`src/rtl/comparator_serial_ctrl_if.sv`:
```
// Handshake/operand/result bundle for comparator_serial_ctrl.
//   master : drives start, a, b; observes busy, done, L, E, G
//   slave  : the controller side (inverse directions)
// WIDTH must match the WIDTH of the attached controller.
interface comparator_serial_ctrl_if #(
   parameter int unsigned WIDTH = 8
) ();
   logic             start;
   logic [WIDTH-1:0] a;
   logic [WIDTH-1:0] b;
   logic             busy;
   logic             done;
   logic             L;
   logic             E;
   logic             G;

   modport master (
      output start, a, b,
      input  busy, done, L, E, G
   );

   modport slave (
      input  start, a, b,
      output busy, done, L, E, G
   );
endinterface

```
`src/rtl/comparator_serial_ctrl.sv`:
```
// Bit-serial unsigned magnitude comparator controller. Operands captured on
// an accepted start are scanned MSB-first through a single 1-bit compare
// cell, one bit per clock; a registered L/E/G verdict is presented with a
// one-cycle done pulse.
// Ports:
//   clk  - rising-edge clock
//   rst  - synchronous active-high reset
//   bus  - comparator_serial_ctrl_if.slave: start, a, b in; busy, done,
//          L, E, G out (all outputs registered)
// Configuration macro: COMPARATOR_SERIAL_EARLY_EXIT_EN
//   defined   - finish on the first mismatching bit
//   undefined - always scan all WIDTH bits (fixed latency WIDTH+1)
module comparator_serial_ctrl #(
   parameter int unsigned WIDTH = 8
) (
   input logic                  clk,
   input logic                  rst,
   comparator_serial_ctrl_if.slave bus
);
   localparam int unsigned CW = (WIDTH > 1) ? $clog2(WIDTH) : 1;

   typedef enum logic [1:0] {
      IDLE,
      CMP,
      DONE
   } state_t;

   state_t           state;
   logic [WIDTH-1:0] sa;
   logic [WIDTH-1:0] sb;
   logic [CW-1:0]    cnt;

   // 1-bit comparator cell on the current MSBs
   logic cell_l;
   logic cell_g;

   always_comb begin
      cell_l = ~sa[WIDTH-1] &  sb[WIDTH-1];
      cell_g =  sa[WIDTH-1] & ~sb[WIDTH-1];
   end

`ifndef COMPARATOR_SERIAL_EARLY_EXIT_EN
   // The first mismatch is remembered; later bits cannot override it.
   logic seen_lt;
   logic seen_gt;
   logic lt_fin;
   logic gt_fin;

   always_comb begin
      lt_fin = seen_lt | (~seen_gt & cell_l);
      gt_fin = seen_gt | (~seen_lt & cell_g);
   end
`endif

   always_ff @(posedge clk) begin
      if (rst) begin
         state    <= IDLE;
         sa       <= '0;
         sb       <= '0;
         cnt      <= '0;
         bus.busy <= 1'b0;
         bus.done <= 1'b0;
         bus.L    <= 1'b0;
         bus.E    <= 1'b0;
         bus.G    <= 1'b0;
`ifndef COMPARATOR_SERIAL_EARLY_EXIT_EN
         seen_lt  <= 1'b0;
         seen_gt  <= 1'b0;
`endif
      end else begin
         case (state)
            IDLE, DONE: begin
               bus.done <= 1'b0;
               if (bus.start) begin
                  sa       <= bus.a;
                  sb       <= bus.b;
                  cnt      <= CW'(WIDTH - 1);
                  bus.L    <= 1'b0;
                  bus.E    <= 1'b0;
                  bus.G    <= 1'b0;
                  bus.busy <= 1'b1;
`ifndef COMPARATOR_SERIAL_EARLY_EXIT_EN
                  seen_lt  <= 1'b0;
                  seen_gt  <= 1'b0;
`endif
                  state    <= CMP;
               end else begin
                  state    <= IDLE;
               end
            end

            CMP: begin
`ifdef COMPARATOR_SERIAL_EARLY_EXIT_EN
               if (cell_l | cell_g) begin
                  bus.L    <= cell_l;
                  bus.G    <= cell_g;
                  bus.E    <= 1'b0;
                  bus.busy <= 1'b0;
                  bus.done <= 1'b1;
                  state    <= DONE;
               end else if (cnt == '0) begin
                  bus.E    <= 1'b1;
                  bus.busy <= 1'b0;
                  bus.done <= 1'b1;
                  state    <= DONE;
               end else begin
                  sa  <= sa << 1;
                  sb  <= sb << 1;
                  cnt <= cnt - CW'(1);
               end
`else
               seen_lt <= lt_fin;
               seen_gt <= gt_fin;
               if (cnt == '0) begin
                  bus.L    <= lt_fin;
                  bus.G    <= gt_fin;
                  bus.E    <= ~(lt_fin | gt_fin);
                  bus.busy <= 1'b0;
                  bus.done <= 1'b1;
                  state    <= DONE;
               end else begin
                  sa  <= sa << 1;
                  sb  <= sb << 1;
                  cnt <= cnt - CW'(1);
               end
`endif
            end

            default: begin
               state    <= IDLE;
               bus.busy <= 1'b0;
               bus.done <= 1'b0;
            end
         endcase
      end
   end
endmodule
```
`src/flat_wrapper.sv`:
```
// flat-port wrapper written by rule: the top's interface ports become plain ports
module comparator_serial_ctrl_flat 
#(
   parameter int unsigned WIDTH = 8
)
  (clk, rst, bus_start, bus_a, bus_b, bus_busy, bus_done, bus_L, bus_E, bus_G);
  comparator_serial_ctrl_if #(.WIDTH(WIDTH)) bus_i ();
  input logic clk;
  input logic rst;
  input wire logic [$bits(bus_i.start)-1:0] bus_start;
  input wire logic [$bits(bus_i.a)-1:0] bus_a;
  input wire logic [$bits(bus_i.b)-1:0] bus_b;
  output wire logic [$bits(bus_i.busy)-1:0] bus_busy;
  output wire logic [$bits(bus_i.done)-1:0] bus_done;
  output wire logic [$bits(bus_i.L)-1:0] bus_L;
  output wire logic [$bits(bus_i.E)-1:0] bus_E;
  output wire logic [$bits(bus_i.G)-1:0] bus_G;
  assign bus_i.start = bus_start;
  assign bus_i.a = bus_a;
  assign bus_i.b = bus_b;
  assign bus_busy = bus_i.busy;
  assign bus_done = bus_i.done;
  assign bus_L = bus_i.L;
  assign bus_E = bus_i.E;
  assign bus_G = bus_i.G;
  comparator_serial_ctrl #(.WIDTH(WIDTH)) u_core (.clk(clk), .rst(rst), .bus(bus_i));
endmodule
```
`config.mk`:
```
export PLATFORM = ihp-sg13g2
export DESIGN_NAME = comparator_serial_ctrl_flat
export DESIGN_NICKNAME = d
export VERILOG_FILES = /design/src/rtl/comparator_serial_ctrl_if.sv /design/src/rtl/comparator_serial_ctrl.sv /design/src/flat_wrapper.sv
export SDC_FILE = /design/constraint.sdc
export NUM_CORES = 1
export LEC_CHECK = 0
export BUFFER_PORTS_ARGS = -buffer_cell sg13g2_buf_2
export CAP_MARGIN = 10
export CORE_UTILIZATION = 30
export CTS_BUF_LIST = sg13g2_buf_4 sg13g2_buf_8
export DETAILED_ROUTE_END_ITERATION = 16
export MAX_ROUTING_LAYER = Metal4
export PLACE_DENSITY = 0.54
export SLEW_MARGIN = 20
export SYNTH_ARGS = -nofsm -noshare
export SYNTH_HDL_FRONTEND = slang
export SYNTH_SLANG_ARGS = --single-unit
export TNS_END_PERCENT = 50
```
`constraint.sdc`:
```
create_clock -name clk -period 1.2 [get_ports clk]
set_input_delay 0.12 -clock clk [delete_from_list [all_inputs] [get_ports clk]]
set_output_delay 0.12 -clock clk [all_outputs]
set_load 0.02 [all_outputs]
```
`ihp-sg13g2_excerpts/config.mk`:
```
# From ihp-sg13g2/config.mk (excerpt)
# The design's config.mk overrides what is set with ?=.
export DONT_USE_CELLS += \
sg13g2_lgcp_1 \
sg13g2_sighold \
sg13g2_slgcp_1 \
sg13g2_dfrbp_2
export IO_PLACER_V ?= Metal2
export IO_PLACER_H ?= Metal3
export MIN_ROUTING_LAYER    ?= Metal2
export MAX_ROUTING_LAYER    ?= Metal5
```
`ihp-sg13g2_excerpts/tech.lef`:
```
# From ihp-sg13g2/lef/sg13g2_tech.lef (excerpt)
LAYER Metal2
  TYPE ROUTING ;
  DIRECTION VERTICAL ;
  PITCH 0.48 ;
  WIDTH 0.20 ;
END Metal2
LAYER Metal3
  TYPE ROUTING ;
  DIRECTION HORIZONTAL ;
  PITCH 0.42 ;
  WIDTH 0.20 ;
END Metal3
LAYER Metal4
  TYPE ROUTING ;
  DIRECTION VERTICAL ;
  PITCH 0.48 ;
  WIDTH 0.20 ;
END Metal4
LAYER Metal5
  TYPE ROUTING ;
  DIRECTION HORIZONTAL ;
  PITCH 0.42 ;
  WIDTH 0.20 ;
END Metal5
# From ihp-sg13g2/lef/sg13g2_stdcell.lef (excerpt)
SITE CoreSite
  CLASS CORE ;
  SIZE 0.48 BY 3.78 ;
END CoreSite
```
`ihp-sg13g2_excerpts/setRC.tcl`:
```
# From ihp-sg13g2/setRC.tcl (excerpt)
# Resistance in kohm and capacitance in pF, per um of wire. Final timing uses extracted values instead.
set_layer_rc -layer Metal2 -resistance 2.53519E-03 -capacitance 1.69121E-04
set_layer_rc -layer Metal3 -resistance 1.54329E-03 -capacitance 1.82832E-04
set_layer_rc -layer Metal4 -resistance 6.31424E-04 -capacitance 1.66454E-04
set_layer_rc -layer Metal5 -resistance 6.84051E-04 -capacitance 8.57431E-05
set_wire_rc -signal -resistance 2.07259E-03 -capacitance 1.73072E-04
set_wire_rc -clock -resistance 2.48603E-03 -capacitance 1.44812E-04
```
`ihp-sg13g2_excerpts/cells.lib`:
```
/* Excerpt of the cell library that the flow read, with its values unchanged. Cells: for some kinds
   of gate, the type with the most instances after synthesis. Some cells of the worst setup path
   after layout are included. Delay tables are given for some arcs of that path, cut to the rows and
   columns near its slews and loads. The other tables are samples, cut to their first index points.
   Other cells, attributes and tables are omitted. */
/* ihp-sg13g2/lib/sg13g2_stdcell_typ_1p20V_25C.lib */
library (sg13g2_stdcell_typ_1p20V_25C) {
  delay_model : table_lookup;
  capacitive_load_unit (1,pf);
  leakage_power_unit : "1pW";
  time_unit : "1ns";
  voltage_unit : "1V";
  nom_temperature : 25;
  nom_voltage : 1.2;
  operating_conditions (sg13g2_stdcell_typ_1p20V_25C) {
    process : 1;
    temperature : 25;
    voltage : 1.2;
  }
  lu_table_template (TIMING_DELAY_7x7ds1) {
    variable_1 : input_net_transition;
    variable_2 : total_output_net_capacitance;
  }
  power_lut_template (passive_POWER_7x1ds1) {
    variable_1 : input_transition_time;
  }
  cell (sg13g2_a221oi_1) {
    area : 14.5152;
    cell_leakage_power : 157.856;
    pin (Y) {
      direction : "output";
      function : "!((A1*A2)+(B1*B2)+C1)";
    }
    pin (A1) {
      direction : "input";
      capacitance : 0.00296655;
    }
    pin (A2) {
      direction : "input";
      capacitance : 0.00300247;
    }
    pin (B1) {
      direction : "input";
      capacitance : 0.00292453;
    }
    pin (B2) {
      direction : "input";
      capacitance : 0.00302059;
    }
    pin (C1) {
      direction : "input";
      capacitance : 0.0028559;
    }
  }
  cell (sg13g2_and2_1) {
    area : 9.072;
    cell_leakage_power : 137.61;
    pin (X) {
      direction : "output";
      function : "(A*B)";
    }
    pin (A) {
      direction : "input";
      capacitance : 0.00254256;
    }
    pin (B) {
      direction : "input";
      capacitance : 0.00253612;
    }
  }
  cell (sg13g2_buf_1) {
    area : 7.2576;
    pin (X) {
      direction : "output";
      function : "A";
      timing () {
        related_pin : "A";
        timing_sense : positive_unate;
        timing_type : combinational;
        cell_fall (TIMING_DELAY_7x7ds1) {
          index_1 ("0.0966, 0.174");
          index_2 ("0.001, 0.0234, 0.039");
          values ( \
            "0.0854813, 0.142136, 0.177085", \
            "0.105421, 0.163464, 0.198522" \
          );
        }
      }
    }
    pin (A) {
      direction : "input";
      capacitance : 0.00226339;
    }
  }
  cell (sg13g2_dfrbpq_1) {
    area : 48.9888;
    cell_leakage_power : 510.516;
    pin (Q) {
      direction : "output";
      function : "IQ";
      timing () {
        related_pin : "CLK";
        timing_sense : non_unate;
        timing_type : rising_edge;
        cell_rise (TIMING_DELAY_7x7ds1) {
          index_1 ("0.0186, 0.0966, 0.174");
          index_2 ("0.001, 0.0234, 0.039");
          values ( \
            "0.156312, 0.221556, 0.264872", \
            "0.193883, 0.259702, 0.303134", \
            "0.219552, 0.28525, 0.328671" \
          );
        }
      }
    }
    pin (CLK) {
      direction : "input";
      capacitance : 0.00276968;
      internal_power () {
        rise_power (passive_POWER_7x1ds1) {
          index_1 ("0.0186, 0.0966, 0.174");
          values ( \
            "0.0110468, 0.0106605, 0.0106869" \
          );
        }
      }
    }
    pin (D) {
      direction : "input";
      capacitance : 0.00141962;
    }
    pin (RESET_B) {
      direction : "input";
      capacitance : 0.00508666;
    }
    ff (IQ,IQN) {
      clear : "RESET_B'";
      clocked_on : "CLK";
      next_state : "D";
    }
  }
  cell (sg13g2_nand2_2) {
    area : 10.8864;
    pin (Y) {
      direction : "output";
      function : "!(A*B)";
      timing () {
        related_pin : "B";
        timing_sense : negative_unate;
        timing_type : combinational;
        cell_fall (TIMING_DELAY_7x7ds1) {
          index_1 ("0.0966, 0.174, 0.3294");
          index_2 ("0.001, 0.0468, 0.078");
          values ( \
            "0.0573555, 0.170153, 0.237361", \
            "0.0707263, 0.201703, 0.271956", \
            "0.0874377, 0.253501, 0.332187" \
          );
        }
      }
    }
    pin (A) {
      direction : "input";
      capacitance : 0.00559162;
    }
    pin (B) {
      direction : "input";
      capacitance : 0.00571313;
    }
  }
  cell (sg13g2_nor2_1) {
    area : 7.2576;
    cell_leakage_power : 82.9235;
    pin (Y) {
      direction : "output";
      function : "!(A+B)";
    }
    pin (A) {
      direction : "input";
      capacitance : 0.00304068;
    }
    pin (B) {
      direction : "input";
      capacitance : 0.00291906;
    }
  }
  cell (sg13g2_nor3_1) {
    area : 9.072;
    pin (Y) {
      direction : "output";
      function : "!(A+B+C)";
      timing () {
        related_pin : "B";
        timing_sense : negative_unate;
        timing_type : combinational;
        cell_fall (TIMING_DELAY_7x7ds1) {
          index_1 ("0.0186, 0.0966, 0.174, 0.3294");
          index_2 ("0.001, 0.0234");
          values ( \
            "0.0273602, 0.0768107", \
            "0.0555303, 0.123415", \
            "0.071386, 0.158705", \
            "0.0924749, 0.211859" \
          );
        }
      }
    }
    pin (A) {
      direction : "input";
      capacitance : 0.00301098;
    }
    pin (B) {
      direction : "input";
      capacitance : 0.00302226;
    }
    pin (C) {
      direction : "input";
      capacitance : 0.00289876;
    }
  }
  cell (sg13g2_o21ai_1) {
    area : 9.072;
    cell_leakage_power : 126.64;
    pin (Y) {
      direction : "output";
      function : "!((A1+A2)*B1)";
    }
    pin (A1) {
      direction : "input";
      capacitance : 0.00337155;
    }
    pin (A2) {
      direction : "input";
      capacitance : 0.0033406;
    }
    pin (B1) {
      direction : "input";
      capacitance : 0.00320963;
    }
  }
}
```
Cells and area after synthesis, for the excerpt's cell types
Cells by type
  dfrbpq_1: count 28, area of all instances 1371.7 µm²
  nor2_1: count 25, area of all instances 181.4 µm²
  a221oi_1: count 15, area of all instances 217.7 µm²
  and2_1: count 14, area of all instances 127.0 µm²
  o21ai_1: count 11, area of all instances 99.8 µm²
  nor3_1: count 9, area of all instances 81.6 µm²
  buf_1: count 4, area of all instances 29.0 µm²
  nand2_2: count 1, area of all instances 10.9 µm²
  other types (18): count 40, area of all instances 417.2 µm²
  all cells: count 147, area of all instances 2536.4 µm²

Slew, load and delay along the final worst setup path
Loads are pin plus wire capacitance. Wire resistance can move a delay away from a plain table lookup.
Launch
  kind: register to register
  clock arrival at the launching flip-flop: 0.1983 ns
Arcs
  dfrbpq_1: pins CLK -> Q, edges rise -> rise, input wire delay 0.0000 ns, input slew 0.0523 ns, load 0.0175 pF, arc delay 0.2206 ns, output arrival 0.4190 ns
  nor2b_2: pins B_N -> Y, edges rise -> rise, input wire delay 0.0001 ns, input slew 0.0788 ns, load 0.0320 pF, arc delay 0.1994 ns, output arrival 0.6184 ns
  nand2_2: pins B -> Y, edges rise -> fall, input wire delay 0.0003 ns, input slew 0.1481 ns, load 0.0391 pF, arc delay 0.1695 ns, output arrival 0.7882 ns
  buf_1: pins A -> X, edges fall -> fall, input wire delay 0.0008 ns, input slew 0.1394 ns, load 0.0168 pF, arc delay 0.1368 ns, output arrival 0.9258 ns
  a221oi_1: pins B2 -> Y, edges fall -> rise, input wire delay 0.0001 ns, input slew 0.0622 ns, load 0.0049 pF, arc delay 0.1583 ns, output arrival 1.0842 ns
  nor3_1: pins B -> Y, edges rise -> fall, input wire delay 0.0000 ns, input slew 0.1295 ns, load 0.0023 pF, arc delay 0.0668 ns, output arrival 1.1511 ns
At the end point
  arrival time: 1.1511 ns
  data required time: 1.2784 ns
  slack: 0.1273 ns

==> flow_metrics.tcl <==
set metrics [dict create \
    synthTopCellsByArea "dfrbpq_1, a221oi_1, nor2_1" \
    end_kind "flip-flop" \
    p_per_area_nw_per_um2 662 \
    drt-metal2-wl_mm 2.48 \
    multiInputGateArea_um2 1030 \
    htree_levels 2 \
    grt_pass1_wl_mm 7.34 \
    cp_max_fo 7 \
    hpwl_mm 3.47 \
    synth_top_area_frac 0.541 \
    diodes 0 \
    drc 0 \
    via_per_inst 5.53 \
    grt_max_degree 9 \
    finalWirelength_mm 4.60 \
    rsz0062_at_grt "false" \
    drtPass1Iterations 4 \
    vias 1155 \
    drv_fanout 0 \
    ys_warn_count 1 \
    slew_headroom 0.919 \
    antenna_found_initial 0 \
    gp_congestion 0.583 \
    drt-wirelength-per-cell_um 22.0 \
    synth_cell_type_count 26 \
    die_w_um 127 \
    setup_violations 0 \
    maxCapViolCount 0 \
    p_leak_uw 0.313 \
    synthCells 147 \
    seq_area_um2 1370 \
    finalHoldViolations 0 \
    ant_nets 0 \
    root_buffer "buf_4" \
    globalRouteOverflowTotal 0 \
    synth_top_flop_cell "dfrbpq_1" \
    clockBufferDepth 2 \
    synth.avg_cell_area_um2 17.3 \
    synth_largest_area_cell "dfrbpq_1" \
    fillers 545 \
    metal3_length_mm 2.08 \
    dr.max_layer_used "Metal4" \
    grt_pass1_vias 1258 \
    port_buffers 23 \
    status "finished, final reports clean" \
    clk_pin_slew_ns 0.05 \
    period_needed_ns 1.07 \
    worst_ep_arrival_time_ns 1.15 \
    drtIter0Drc 67 \
    hold_class "in2reg" \
    drive_gt1_frac 0.153 \
    final_util 0.381 \
    worstPathRequired_ns 1.28 \
    cts_buffers 5 \
    ios 24 \
    syn_to_final_growth_pct 19.6 \
    r2r_setup_slack_ns 0.13 \
    total_power_uw 2010 \
    fin_crit_sh 0.894 \
    fp-row-count 23 \
    fp.dieH_um 127 \
    die_area_um2 16100 \
    netlist_area_um2 2540 \
    clk_latency_ns 0.20 \
    path_class "reg2reg" \
    ir_worst_vdd_mv 8.60 \
    max_clock_freq_mhz 932 \
    fin_nets 230 \
    yosysSeqAreaShare 0.541 \
    nWellTaps 0 \
    dr_wl_metal4_um 36 \
    cts_tree "done" \
    skew_ns 0.00496 \
    tightest_slew_ns 0.204 \
    grt_use_total 0.0575 \
    post-cts-setup-buffers 0 \
    slew_violations 0 \
    yosys_register_bits 28 \
    start_kind "flip-flop" \
    cts.sinks 28 \
    initial_core_util 0.318 \
    setup_tns_ns 0 \
    coreArea_um2 7970 \
]
[through the flow]
stage | area [um^2] | hold slack (ns) | std cells | setup slack [ns]
6_report | 3030 | 0.0890 | 209 | 0.127
5_1_grt | 3030 | 0.0920 | 209 | 0.00387
4_1_cts | 3030 | 0.0876 | 209 | 0.120
3_5_place_dp | 2960 | 0.292 | 204 | 0.143
3_3_place_gp | 2960 | 0.294 | 204 | 0.178
2_1_floorplan | 2730 | 0.248 | 174 | 0.338
[placed cells by master, fill, tap and decap left out]
cell,count
inv_1,2
nand3b_1,1
nor2_1,25
a22oi_1,4
nor3_1,9
buf_2,24
buf_1,17
nor3_2,1
a221oi_1,15
dfrbpq_1,28
a21oi_1,6
nor2b_2,1
or4_1,1
nor2b_1,1
or3_1,1
tiehi,28
o21ai_1,11
nand2_1,3
nand2b_1,4
xor2_1,2
nand3_1,3
buf_4,5
a21o_1,2
nand2_2,1
and2_1,14
[timing repair]
item / in CTS / in global routing
endpoints found under the setup margin: 0 / 1
hold endpoints to repair: 0 / 0
hold buffers: 0 / 0
gates resized for setup: 0 / 0
[report_power, final]
group | switching, uW | internal, uW
combinational | 145 | 109
sequential | 38.1 | 1360
clock | 198 | 154
[path summary, 6_finish.rpt]
| path | from | to | depth (start not counted) |
|---|---|---|---|
| worst min register to register | u_core.bus.L | u_core.bus.L | 2 |
| worst max-delay path | u_core.state[0] | u_core.sb[1] | 5 |
| worst max register to register | u_core.state[0] | u_core.sb[1] | 5 |
| worst min-delay path | rst | u_core.bus.G | 2 |
[sequential cells by signal (all words and copies together) (netlist names)]
| signal | count |
|---|---|
| u_core.bus.done | 1 |
| u_core.seen_lt | 1 |
| u_core.seen_gt | 1 |
| u_core.sb | 8 |
| u_core.bus.busy | 1 |
| u_core.state | 2 |
| u_core.bus.G | 1 |
| u_core.bus.E | 1 |
| u_core.bus.L | 1 |
| u_core.cnt | 3 |
| u_core.sa | 8 |
[routing by layer]
metal   GRT usage  up-vias
Metal1          -      644
Metal2     0.0978      501
Metal3     0.0707       10
Metal4          0        0
Metal5          -        -
[cell type report]
type                       instances  area share
clock buffer                       5      0.0239
inverter                           2     0.00359
multi-input combinational        105       0.341
sequential                        28       0.452
tie                               28      0.0670
timing repair buffer              41       0.112
[critical path, cell delays in order (launching register included)]
cell      delay [ns]
dfrbpq_1        0.22
nor2b_2         0.20
nand2_2         0.17
buf_1           0.14
a221oi_1        0.16
nor3_1          0.07
[synth_stat cells (2+ instances only)]
cell      count
and2_1       14
nand2_1       3
nand3_1       3
buf_1         4
buf_2         5
a21oi_1       6
dfrbpq_1     28
nand2b_1      4
o21ai_1      11
nor3_1        9
a21o_1        2
inv_1         2
a221oi_1     15
nor2_1       25
xor2_1        2
a22oi_1       4
[cells by family (layout without fill, tap and decap cells)]
group,Yosys count,after routing,synth area share
xor+xnor,2,2,0.0114
compound gates,38,38,0.174
buf+inv,13,48,0.0486
simple gates,65,65,0.222
other cells,1,28,0.00286
flops,28,28,0.541
Note: power is estimated with default switching activity, not from simulation.
